===== config.mk =====
export PLATFORM = asap7
export DESIGN_NAME = demux_16_deser_flat
export DESIGN_NICKNAME = d
export VERILOG_FILES = /design/src/rtl/demux_16_deser_if.sv /design/src/rtl/demux_16_deser.sv /design/src/flat_wrapper.sv
export SDC_FILE = /design/constraint.sdc
export NUM_CORES = 1
export LEC_CHECK = 0
export ABC_AREA = 1
export BUFFER_PORTS_ARGS = -buffer_cell BUFx4_ASAP7_75t_R
export CORE_AREA = 1 1 14.2 13.1
export CORNER = TC
export DETAILED_ROUTE_END_ITERATION = 7
export DIE_AREA = 0 0 15.2 14.1
export PLACE_DENSITY = 0.53
export SLEW_MARGIN = 0
export SYNTH_ARGS = -nofsm -noshare
export SYNTH_HDL_FRONTEND = slang
export SYNTH_SLANG_ARGS = --single-unit

===== constraint.sdc =====
# times in ps, capacitances in fF
create_clock -name clk -period 680 [get_ports clk]
set_input_delay 0 -clock clk [delete_from_list [all_inputs] [get_ports clk]]
set_output_delay 0 -clock clk [all_outputs]
set_load 0.5 [all_outputs]

===== src/rtl/demux_16_deser_if.sv =====
// Bundle between a serial bit producer / parallel word consumer and the
// demux_16_deser deserializer.
//
// Handshake rules: a bit transfers at a rising edge when in_valid and
// in_ready are both high (and clear is low); in_ready depends only on the
// deserializer state, never on in_valid. A word transfers at a rising edge
// when out_valid and out_ready are both high; out_word is held stable while
// out_valid is high and out_ready is low.
interface demux_16_deser_if #(
  parameter int WIDTH = 16,
  parameter int IDX_W = 4
);
  logic             in_bit;
  logic             in_valid;
  logic             in_ready;
  logic             clear;
  logic [IDX_W-1:0] idx;
  logic [WIDTH-1:0] out_word;
  logic             out_valid;
  logic             out_ready;
  // Debug view of the deserializer FSM: 0 = FILL, 1 = HOLD.
  logic             fsm_state;

  modport master (
    output in_bit, in_valid, clear, out_ready,
    input  in_ready, idx, out_word, out_valid, fsm_state
  );

  modport slave (
    input  in_bit, in_valid, clear, out_ready,
    output in_ready, idx, out_word, out_valid, fsm_state
  );
endinterface


===== src/rtl/demux_16_deser.sv =====
// Serial-to-parallel deserializer: steers each accepted bit into word
// position idx (or WIDTH-1-idx when MSB_FIRST), presents full words on a
// registered valid/ready output, and can hold one extra completed word.
module demux_16_deser #(
  parameter int WIDTH     = 16,
  parameter int IDX_W     = 4,
  parameter int MSB_FIRST = 0
) (
  input  logic             clk,
  input  logic             rst_n,
  demux_16_deser_if.slave  bus
);

  typedef enum logic {
    FILL = 1'b0,
    HOLD = 1'b1
  } state_t;

  state_t           state;
  logic [IDX_W-1:0] cnt;
  logic [WIDTH-1:0] fill;
  logic [WIDTH-1:0] out_word_r;
  logic             out_valid_r;

  logic [IDX_W-1:0] pos;
  logic [WIDTH-1:0] word_next;
  logic             last;
  logic             drain;
  logic             slot_free;

  assign pos       = (MSB_FIRST != 0) ? (IDX_W'(WIDTH - 1) - cnt) : cnt;
  assign last      = (cnt == IDX_W'(WIDTH - 1));
  assign drain     = out_valid_r & bus.out_ready;
  assign slot_free = ~out_valid_r | bus.out_ready;

  // Fill register with the incoming bit merged at its position.
  always_comb begin
    word_next      = fill;
    word_next[pos] = bus.in_bit;
  end

  // FSM, bit placement and output slot; reset wins, clear wins over in_valid.
  always_ff @(posedge clk) begin
    if (!rst_n) begin
      state       <= FILL;
      cnt         <= '0;
      fill        <= '0;
      out_word_r  <= '0;
      out_valid_r <= 1'b0;
    end else begin
      // A consumed word frees the slot unless a new word is loaded below.
      if (drain) out_valid_r <= 1'b0;
      case (state)
        FILL: begin
          if (bus.clear) begin
            cnt  <= '0;
            fill <= '0;
          end else if (bus.in_valid) begin
            cnt <= cnt + 1'b1;
            if (last) begin
              if (slot_free) begin
                out_word_r  <= word_next;
                out_valid_r <= 1'b1;
                fill        <= '0;
              end else begin
                fill  <= word_next;
                state <= HOLD;
              end
            end else begin
              fill <= word_next;
            end
          end
        end
        HOLD: begin
          if (bus.clear) begin
            cnt   <= '0;
            fill  <= '0;
            state <= FILL;
          end else if (drain) begin
            out_word_r  <= fill;
            out_valid_r <= 1'b1;
            fill        <= '0;
            state       <= FILL;
          end
        end
        default: state <= FILL;
      endcase
    end
  end

  assign bus.in_ready  = (state == FILL);
  assign bus.idx       = (state == HOLD) ? '0 : cnt;
  assign bus.out_word  = out_word_r;
  assign bus.out_valid = out_valid_r;
  assign bus.fsm_state = state;

endmodule


===== src/flat_wrapper.sv =====
// flat-port wrapper written by rule: the top's interface ports become plain ports
module demux_16_deser_flat 
#(
  parameter int WIDTH     = 16,
  parameter int IDX_W     = 4,
  parameter int MSB_FIRST = 0
)
  (clk, rst_n, bus_in_bit, bus_in_valid, bus_clear, bus_out_ready, bus_in_ready, bus_idx, bus_out_word, bus_out_valid, bus_fsm_state);
  demux_16_deser_if #(.WIDTH(WIDTH), .IDX_W(IDX_W)) bus_i ();
  input  logic clk;
  input  logic rst_n;
  input wire logic [$bits(bus_i.in_bit)-1:0] bus_in_bit;
  input wire logic [$bits(bus_i.in_valid)-1:0] bus_in_valid;
  input wire logic [$bits(bus_i.clear)-1:0] bus_clear;
  input wire logic [$bits(bus_i.out_ready)-1:0] bus_out_ready;
  output wire logic [$bits(bus_i.in_ready)-1:0] bus_in_ready;
  output wire logic [$bits(bus_i.idx)-1:0] bus_idx;
  output wire logic [$bits(bus_i.out_word)-1:0] bus_out_word;
  output wire logic [$bits(bus_i.out_valid)-1:0] bus_out_valid;
  output wire logic [$bits(bus_i.fsm_state)-1:0] bus_fsm_state;
  assign bus_i.in_bit = bus_in_bit;
  assign bus_i.in_valid = bus_in_valid;
  assign bus_i.clear = bus_clear;
  assign bus_i.out_ready = bus_out_ready;
  assign bus_in_ready = bus_i.in_ready;
  assign bus_idx = bus_i.idx;
  assign bus_out_word = bus_i.out_word;
  assign bus_out_valid = bus_i.out_valid;
  assign bus_fsm_state = bus_i.fsm_state;
  demux_16_deser #(.WIDTH(WIDTH), .IDX_W(IDX_W), .MSB_FIRST(MSB_FIRST)) u_core (.clk(clk), .rst_n(rst_n), .bus(bus_i));
endmodule

==> results of run 1 <==
-- worst max-delay path, delay by kind of cell (launching register included) --
kind | cells | cell delay, ps
AOI/OAI and AO/OA | 4 | 138
buffers and inverters | 2 | 116
and+or+nand+nor | 1 | 41
DFF | 1 | 51
-- cell type report --
type / count / area, sq um
sequential: 38 / 11.1
multi-input combinational: 225 / 23.6
tap: 88 / 2.57
timing repair buffer: 36 / 3.48
inverter: 42 / 1.87
fill: 719 / 112
clock buffer: 8 / 1.27
-- power groups by stage --
stage | Sequential, mW | Combinational (mW) | Clock, mW
3_3_place_gp | 0.0702 | 0.0141 | 0
2_1_floorplan | 0.0696 | 0.0130 | 0
5_1_grt | 0.0674 | 0.0152 | 0.0639
3_5_place_dp | 0.0702 | 0.0141 | 0
4_1_cts | 0.0674 | 0.0146 | 0.0616
6_report | 0.0674 | 0.0145 | 0.0608
-- repair_timing --
action / in CTS / in global routing
setup buffers: 0 / 0
hold buffers: 5 / 0
endpoints found under the setup margin: 0 / 0
endpoints found under the hold margin: 21 / 0
gates resized for setup: 0 / 0
-- path summary, 6_finish.rpt --
kind                            cells past startpoint                     end  slack [ps]              startpoint
worst max register to register                      7  u_core.bus.out_word[1]         305    u_core.bus.fsm_state
worst min register to register                      3  u_core.bus.out_word[7]          67  u_core.bus.out_word[7]
worst min-delay path                                5    u_core.bus.fsm_state           6           bus_out_ready
worst max-delay path                                7  u_core.bus.out_word[1]         305    u_core.bus.fsm_state
-- cell families (layout without fill, tap and decap cells) --
kind of cell	after synthesis	count (layout)	share of synthesized area, %
compound gates	82	82	23.6
buf+inv	59	86	10.1
flops	38	38	28.7
simple gates	143	143	37.5
-- cell usage in the layout, fill, tap and decap left out --
master | synthesis | final
INVx1 | 40 | 40
INVx2 | 2 | 2
AND2x2 | 3 | 3
NAND3x1 | 9 | 9
DFFHQNx1 | 38 | 38
NOR2x1 | 43 | 43
NAND2x2 | 6 | 6
OAI21x1 | 27 | 27
OA21x2 | 3 | 3
BUFx3 | 1 | 3
AO21x1 | 14 | 14
AND3x1 | 10 | 10
NAND3x2 | 1 | 1
BUFx2 | 6 | 5
AOI21x1 | 36 | 36
NAND2x1 | 56 | 56
BUFx4 | 0 | 33
OA211x2 | 2 | 2
BUFx24 | 0 | 1
OR3x1 | 2 | 2
NOR2x2 | 13 | 13
BUFx10 | 0 | 1
BUFx4f | 1 | 1
-- per-stage QoR --
| stage | hold slack [ps] | total power [mW] | utilization [%] | instance area, sq um |
|---|---|---|---|---|
| after floorplan | 12.8 | 0.0826 | - | 38.6 |
| after global placement | 39.0 | 0.0844 | 27.1 | 42.2 |
| after detailed placement | 38.8 | 0.0844 | 27.1 | 42.2 |
| after CTS | 5.75 | 0.144 | 28.1 | 43.9 |
| after global routing | 6.16 | 0.147 | 28.1 | 43.9 |
| final | 6.03 | 0.143 | 28.1 | 43.9 |
-- registers in the layout, indices dropped and copies added (netlist names) --
register              flops
u_core.bus.fsm_state      1
u_core.bus.out_valid      1
u_core.bus.out_word      16
u_core.cnt                4
u_core.fill              16
-- metal layers --
metal | track usage (%) | vias to the layer above
M6 | 0 | 0
M7 | 0 | -
M2 | 10.6 | 1400
M3 | 8.18 | 112
M5 | 0.893 | 0
M4 | 1.45 | 21
M1 | - | 1064
==> flow_summary.yaml, run 1 <==
power:
  leakagePower_nw: 41.9
  power.share.sequential_pct: 47.2
  power_density_nw_per_um2: 3250
  clkPwrFrac_pct: 42.6
  ir_drop_v: 0.00120
  intPower_uw: 108
  swShare_pct: 24.6
  p_switching_uw: 35.1
  pwr-share-comb_pct: 10.1
yosys:
  yosys_warnings: 1
  synth_top_cell_area_share_pct: 28.7
  synthCells: 322
  synth-async-reset-ratio_pct: 0
  yosysMostFrequentCell: "NAND2x1"
  yosysTopAreaCell: "DFFHQNx1"
  synthesis.area_sq_um: 38.6
  synth.net_count: 328
  synth_ff_type: "DFFHQNx1"
  synth.distinct_cells: 23
  synth_commonest_cells: "56 x NAND2x1, 43 x NOR2x1, 40 x INVx1"
  ys_ff_latch: 38
  syn_avg_cell_area_sq_um: 0.120
  synth_seq_area_share_pct: 28.7
  ys_top_cells_by_area: "DFFHQNx1 29%, NAND2x1 13%, AOI21x1 11%"
timing:
  tightest_slew_ps: 238
  final-setup-viol-count: 0
  finalCriticalPeriod_ps: 375
  setup_tns_ps: 0
  rsz0062_at_grt: "false"
  hold_violations: 0
  finalMaxSlewViolations: 0
  period_share_pct: 55.2
  max_freq_ghz: 2.67
  max-slew-margin-rel_pct: 25.5
  finClkSkew_ps: 3.21
  timing.final.ws_setup_ps: 305
routing:
  postRouteAntennaNets: 0
  m4WireLength_um: 50
  remaining_drc_errors: 0
  m2Wirelength_um: 320
  top_layer_used: "M5"
  drt_iter0_markers: 18
  routed_via_density: 5.94
  post_drt_wl_per_cell_um: 1.69
  wl_um: 738
  via_count: 2597
  first_pass_iters: 4
  route.m3.wl_um: 353
clock_tree:
  numClockSinks: 38
  clk_pin_slew_ps: 25
  cts_tree: "built"
  clockBufferDepth: 2
  cts_buffers: 5
  cts-root-buf: "BUFx4"
  clock_latency_ps: 57
  htreeDepth: 2
floorplan:
  io_pins: 29
  initial_core_util_pct: 24.7
  rows: 44
  die_area_sq_um: 214
  die_y_um: 14.1
  die_w_um: 15.2
  core_sq_um: 156
placed_design:
  dp_cells: 424
  pre_cts_ws_ps: 304
  io_buffers: 28
  gp_congestion: 0.543
  hpwl_um: 550
setup_path:
  arrival_ps: 419
  path_common_cell: "AOI21x1"
  crit_fanout: 23
  startpoint_type: "register"
  end_kind: "register"
  crit_type: "register to register"
  critPathRequiredTime_ps: 724
  slowest_stage: "AOI21x1"
  max_stage_delay_ps: 81
  path_cells: "BUFx3 -> NOR2x1 -> AOI21x1 -> AOI21x1 -> BUFx3 -> OAI21x1 -> AOI21x1"
layout:
  diodes: 0
  syn_to_final_growth_pct: 13.7
  stdcell_count: 437
  final_nets: 354
  layout-drive-gt1-share_pct: 21.2
global_route:
  grt_usage_pct: 4.34
  overflow: 0
  grt_pass1_wl_um: 1180
  grt_pass1_vias: 2395
  grt_max_degree: 24
job:
  maxCapViolations: 0
run_status:
  status: "completed"
min_path:
  hp-class: "primary input to register"
No activity file was read; power rests on OpenSTA's default activity.
==> run 2, diff against run 1 <==
==> constraint.sdc (replaced) <==
# times in ps, capacitances in fF
create_clock -name clk -period 370 [get_ports clk]
set_input_delay 0 -clock clk [delete_from_list [all_inputs] [get_ports clk]]
set_output_delay 0 -clock clk [all_outputs]
set_load 0.5 [all_outputs]
==> run 2 against run 1 <==
  * Final cell count up 0.23%
  * Utilization down 0.22 points
  * Sequential share of layout area up 0.19 points
  * Fmax up 22%
  * Via count down 3.8%
  * Worst setup slack worse by 240 ps
  * First-iteration DRC count rose to 2.5 times the previous value
  * Clock power up 19%
  * Critical path depth unchanged
  * Clock-buffer cell count down 2
  * Critical endpoint is now u_core.bus.out_word[9]
  * Largest power group unchanged
==> flow_summary.yaml, run 2 (synthesis gave the netlist of run 1 again) <==
setup_path:
  startpoint_type: "register"
  critPathRequiredTime_ps: 416
  max_stage_delay_ps: 93
  crit_type: "register to register"
  arrival_ps: 353
  crit_fanout: 32
  slowest_stage: "DFFHQNx1"
  end_kind: "register"
  path_common_cell: "NOR2x2"
  path_cells: "NOR2x2 -> NAND3x2 -> AOI21x1 -> BUFx6f -> NAND2x2 -> NOR2x2 -> NOR2x2"
clock_tree:
  cts_tree: "built"
  ctsResizeCount: 0
  cts-root-buf: "BUFx4"
  htreeDepth: 2
  clk_pin_slew_ps: 23
  cts_hold_buf: 5
  cts_setup_buffers: 0
  numClockSinks: 38
  cts_buffers: 5
  clockBufferDepth: 2
  clock_latency_ps: 56
timing:
  period_share_pct: 83.0
  hold_slack_ps: 2.79
  final-setup-viol-count: 0
  finalMaxSlewViolations: 0
  max_freq_ghz: 3.26
  finalCriticalPeriod_ps: 307
  finClkSkew_ps: 2.74
  tightest_slew_ps: 93.9
  max-slew-margin-rel_pct: 70.6
  rsz0062_at_grt: "false"
  hold_violations: 0
  setup_tns_ps: 0
routing:
  postRouteAntennaNets: 0
  m4WireLength_um: 41
  post_drt_wl_per_cell_um: 1.67
  m2Wirelength_um: 330
  remaining_drc_errors: 0
  via_count: 2498
  routed_via_density: 5.70
  wl_um: 731
  route.m3.wl_um: 348
  drt_iter0_markers: 45
  first_pass_iters: 2
layout:
  layout_commonest_cell: "NAND2x1"
  mostFrequentLayoutCells: "56 x NAND2x1, 43 x NOR2x1, 40 x INVx1"
  final_nets: 356
  diodes: 0
  syn_to_final_growth_pct: 12.8
  layout-drive-gt1-share_pct: 21.4
floorplan:
  die_y_um: 14.1
  io_pins: 29
  die_area_sq_um: 214
  rows: 44
  core_sq_um: 156
  initial_core_util_pct: 24.7
  die_w_um: 15.2
global_route:
  grt_pass1_vias: 2468
  overflow: 0
  grt_pass1_wl_um: 1190
  grt_usage_pct: 4.34
  grt_max_degree: 33
placed_design:
  io_buffers: 28
  gp_congestion: 0.526
  hpwl_um: 544
run_status:
  status: "completed"
power:
  power_density_nw_per_um2: 5130
  ir_drop_v: 0.00238
  leakagePower_nw: 41.4
min_path:
  hp-class: "primary input to register"
job:
  maxCapViolations: 0
==> run 2: changes by cell type in the layout (fill, tap and decap cells not counted) <==
cell    before  now
BUFx6f       0    1
BUFx10       1    0
BUFx24       1    0
BUFx3        3    4
INVx3        0    1
==> run 2: cell type report <==
cell class	count	area, sq um
flip-flops and latches	38	11.1
repair buffers	38	3.72
fillers	737	112
clock inverters	1	0.0729
clock buffers	6	0.627
well taps	88	2.57
inverters	42	1.87
multi-input cells	225	23.6
==> run 2: where the power goes <==
| group | leakage (nW) | switching, mW | internal [mW] |
|---|---|---|---|
| registers | 8.32 | 0.00191 | 0.122 |
| clock network | 0.810 | 0.0419 | 0.0306 |
| logic | 32.2 | 0.0183 | 0.00859 |
==> run 2: critical path, delay by kind of cell, from the launching register on <==
family / cells / cell delay (ps)
and+or+nand+nor: 5 / 133
DFF: 1 / 92
buffers and inverters: 1 / 37
AOI/OAI and AO/OA: 1 / 16
==> run 2: through the flow <==
stage | setup slack (ps) | area (sq um) | power, mW | instances | util (%)
finish | 62.8 | 43.5 | 0.223 | 438 | 27.9
global route | 50.0 | 43.5 | 0.230 | 438 | 27.9
CTS | 66.3 | 43.5 | 0.226 | 438 | 27.9
detailed placement | 63.4 | 42.5 | 0.156 | 426 | 27.2
global placement | 64.8 | 42.5 | 0.155 | 426 | 27.2
floorplan | 123 | 38.6 | 0.152 | 322 | -
==> run 2: path summary, 6_finish.rpt <==
kind                     startpoint                     end  slack, ps  depth (start not counted)
max                   u_core.cnt[2]  u_core.bus.out_word[9]         63                          7
min                   bus_out_ready    u_core.bus.out_valid          3                          5
max reg2reg           u_core.cnt[2]  u_core.bus.out_word[9]         63                          7
min reg2reg  u_core.bus.out_word[4]  u_core.bus.out_word[4]         67                          3
==> run 2: metal layers <==
| layer | global-route usage [%] | vias to the layer above | share of wire [%] |
|---|---|---|---|
| M3 | 8.60 | 81 | 48 |
| M5 | 0.621 | 0 | 1.6 |
| M6 | 0 | 0 | 0 |
| M7 | 0 | - | 0 |
| M1 | - | 1066 | - |
| M2 | 10.1 | 1332 | 45 |
| M4 | 1.67 | 19 | 5.6 |
==> run 3, diff against run 2 <==
--- a/config.mk
+++ b/config.mk
@@ -11,7 +11,7 @@
 export CORNER = TC
 export DETAILED_ROUTE_END_ITERATION = 7
 export DIE_AREA = 0 0 15.2 14.1
-export PLACE_DENSITY = 0.53
+export PLACE_DENSITY = 0.55
 export SLEW_MARGIN = 0
 export SYNTH_ARGS = -nofsm -noshare
 export SYNTH_HDL_FRONTEND = slang
==> constraint.sdc (replaced) <==
# times in ps, capacitances in fF
create_clock -name clk -period 280 [get_ports clk]
set_input_delay 0 -clock clk [delete_from_list [all_inputs] [get_ports clk]]
set_output_delay 0 -clock clk [all_outputs]
set_load 0.5 [all_outputs]
==> run 3 against run 2 <==
  * First-iteration DRC count is 71% lower
  * Die area stayed put
  * Via count is 3.4% higher
  * Clock-buffer cell count is 1 lower
  * Critical path type is now register to output pin
==> flow_summary.yaml, run 3 (synthesis gave the netlist of run 1 again) <==
placed_design:
  gp_congestion: 0.549
  hpwl_um: 551
  io_buffers: 28
  pre_cts_ws_ps: 2.30
timing:
  final-setup-viol-count: 0
  hold_slack_ps: 3.26
  rsz0062_at_grt: "false"
  finalMaxSlewViolations: 0
  timing.final.ws_setup_ps: 13.7
  setup_tns_ps: 0
  finalCriticalPeriod_ps: 266
  finClkSkew_ps: 3.29
  hold_violations: 0
  max-slew-margin-rel_pct: 73.7
  max_freq_ghz: 3.76
  tightest_slew_ps: 84.1
  period_share_pct: 95.1
global_route:
  grt_max_degree: 22
  grt_pass1_vias: 2413
  overflow: 0
  grt_usage_pct: 4.28
  grt_pass1_wl_um: 1170
routing:
  routed_via_density: 5.74
  drt_iter0_markers: 13
  post_drt_wl_per_cell_um: 1.58
  postRouteAntennaNets: 0
  wl_um: 712
  first_pass_iters: 3
  via_count: 2583
  remaining_drc_errors: 0
job:
  maxCapViolations: 0
clock_tree:
  clockBufferDepth: 2
  htreeDepth: 2
  cts-root-buf: "BUFx4"
  clock_latency_ps: 57
  clk_pin_slew_ps: 25
  numClockSinks: 38
  cts_buffers: 5
  cts_tree: "built"
setup_path:
  path_delay_family: "buffers and inverters"
  max_stage_delay_ps: 80
  reg2reg_from: "u_core.cnt[1]"
  rrSetupSlack_ps: 19
  arrival_ps: 266
  r2r_cells: 8
  crit_type: "register to output pin"
  path_depth: 4
  crit_fanout: 19
  end_kind: "output pin"
  critPathRequiredTime_ps: 280
  crit_path_end: "bus_idx[3]"
  path_buf_inv: 3
  reg2reg_to: "u_core.bus.out_word[7]"
  path_cells: "INVx1 -> BUFx3 -> NOR2x1 -> BUFx4"
  startpoint_type: "register"
  slowest_stage: "DFFHQNx2"
  crit_start: "u_core.bus.fsm_state"
min_path:
  hp-class: "primary input to register"
layout:
  final_nets: 367
  nFillCells: 733
  layout_commonest_cell: "NAND2x1"
  mostFrequentLayoutCells: "56 x NAND2x1, 43 x NOR2x1, 40 x INVx1"
  diodes: 0
  layout-drive-gt1-share_pct: 24.6
  syn_to_final_growth_pct: 15.8
run_status:
  status: "completed"
floorplan:
  io_pins: 29
  initial_core_util_pct: 24.7
  core_sq_um: 156
  die_area_sq_um: 214
  die_y_um: 14.1
  rows: 44
  die_w_um: 15.2
power:
  ir_drop_v: 0.00201
  leakagePower_nw: 43.7
  power_density_nw_per_um2: 6730
## run 3: cell types whose count changed in the layout (fill, tap and decap cells not counted), sizes merged
| cell | change |
|---|---|
| INV | +2 |
| BUF | +10 |
## run 3: how the worst min path moves through the flow
stage,startpoint,end,slack (ps),cells past startpoint
2_1_floorplan,bus_out_ready,u_core.bus.fsm_state,13,2
3_3_place_gp,bus_out_ready,u_core.bus.fsm_state,40,3
3_5_place_dp,bus_out_ready,u_core.bus.fsm_state,39,3
4_1_cts,bus_out_ready,u_core.bus.fsm_state,5,5
5_1_grt,bus_out_ready,u_core.bus.fsm_state,5,5
6_report,bus_out_ready,u_core.bus.fsm_state,3,5
## run 3: per-layer routing
layer  share of wire, %  wire (um)  global-route usage [%]  vias to the layer above
M7                    0          0                       0                        -
M6                    0          0                       0                        0
M5                  2.4         17                   0.952                        0
M4                  5.6         40                    1.49                       26
M3                   46        331                    8.01                       85
M2                   45        322                    10.4                     1383
M1                    -          -                       -                     1089
## run 3: layout make-up
type / instances / area, sq um / share of cell area (%)
Multi-Input combinational cell: 225 / 23.6 / 52.8
Sequential cell: 38 / 11.1 / 24.9
Timing Repair Buffer: 49 / 4.80 / 10.7
Tap cell: 88 / 2.57 / 5.74
Inverter: 42 / 1.87 / 4.18
Clock buffer: 5 / 0.510 / 1.14
Clock inverter: 3 / 0.248 / 0.555
## run 3: worst register-to-register path, delay by kind of cell, from the launching register on
| kind | cells | stage delay (ps) |
|---|---|---|
| AND/OR/NAND/NOR | 4 | 89 |
| buffers and inverters | 2 | 51 |
| AO/OA/AOI/OAI | 2 | 27 |
| flip-flops | 1 | 83 |
## run 3: what timing repair did
action	CTS	global route
endpoints found under the hold margin	21	0
gates resized for setup	0	2
hold buffers	5	0
endpoints found under the setup margin	0	24
setup buffers	0	2
## run 3: where the power goes
group / internal (mW) / switching, mW
logic: 0.0137 / 0.0251
clock network: 0.0376 / 0.0610
registers: 0.161 / 0.00215
## run 3: stage by stage
step	std cells	utilization (%)	cell area, sq um	total power, mW
6_report	450	28.7	44.7	0.301
2_1_floorplan	322	-	38.6	0.200
5_1_grt	450	28.7	44.7	0.311
3_5_place_dp	435	27.8	43.3	0.207
3_3_place_gp	435	27.8	43.3	0.207
4_1_cts	448	28.5	44.4	0.303
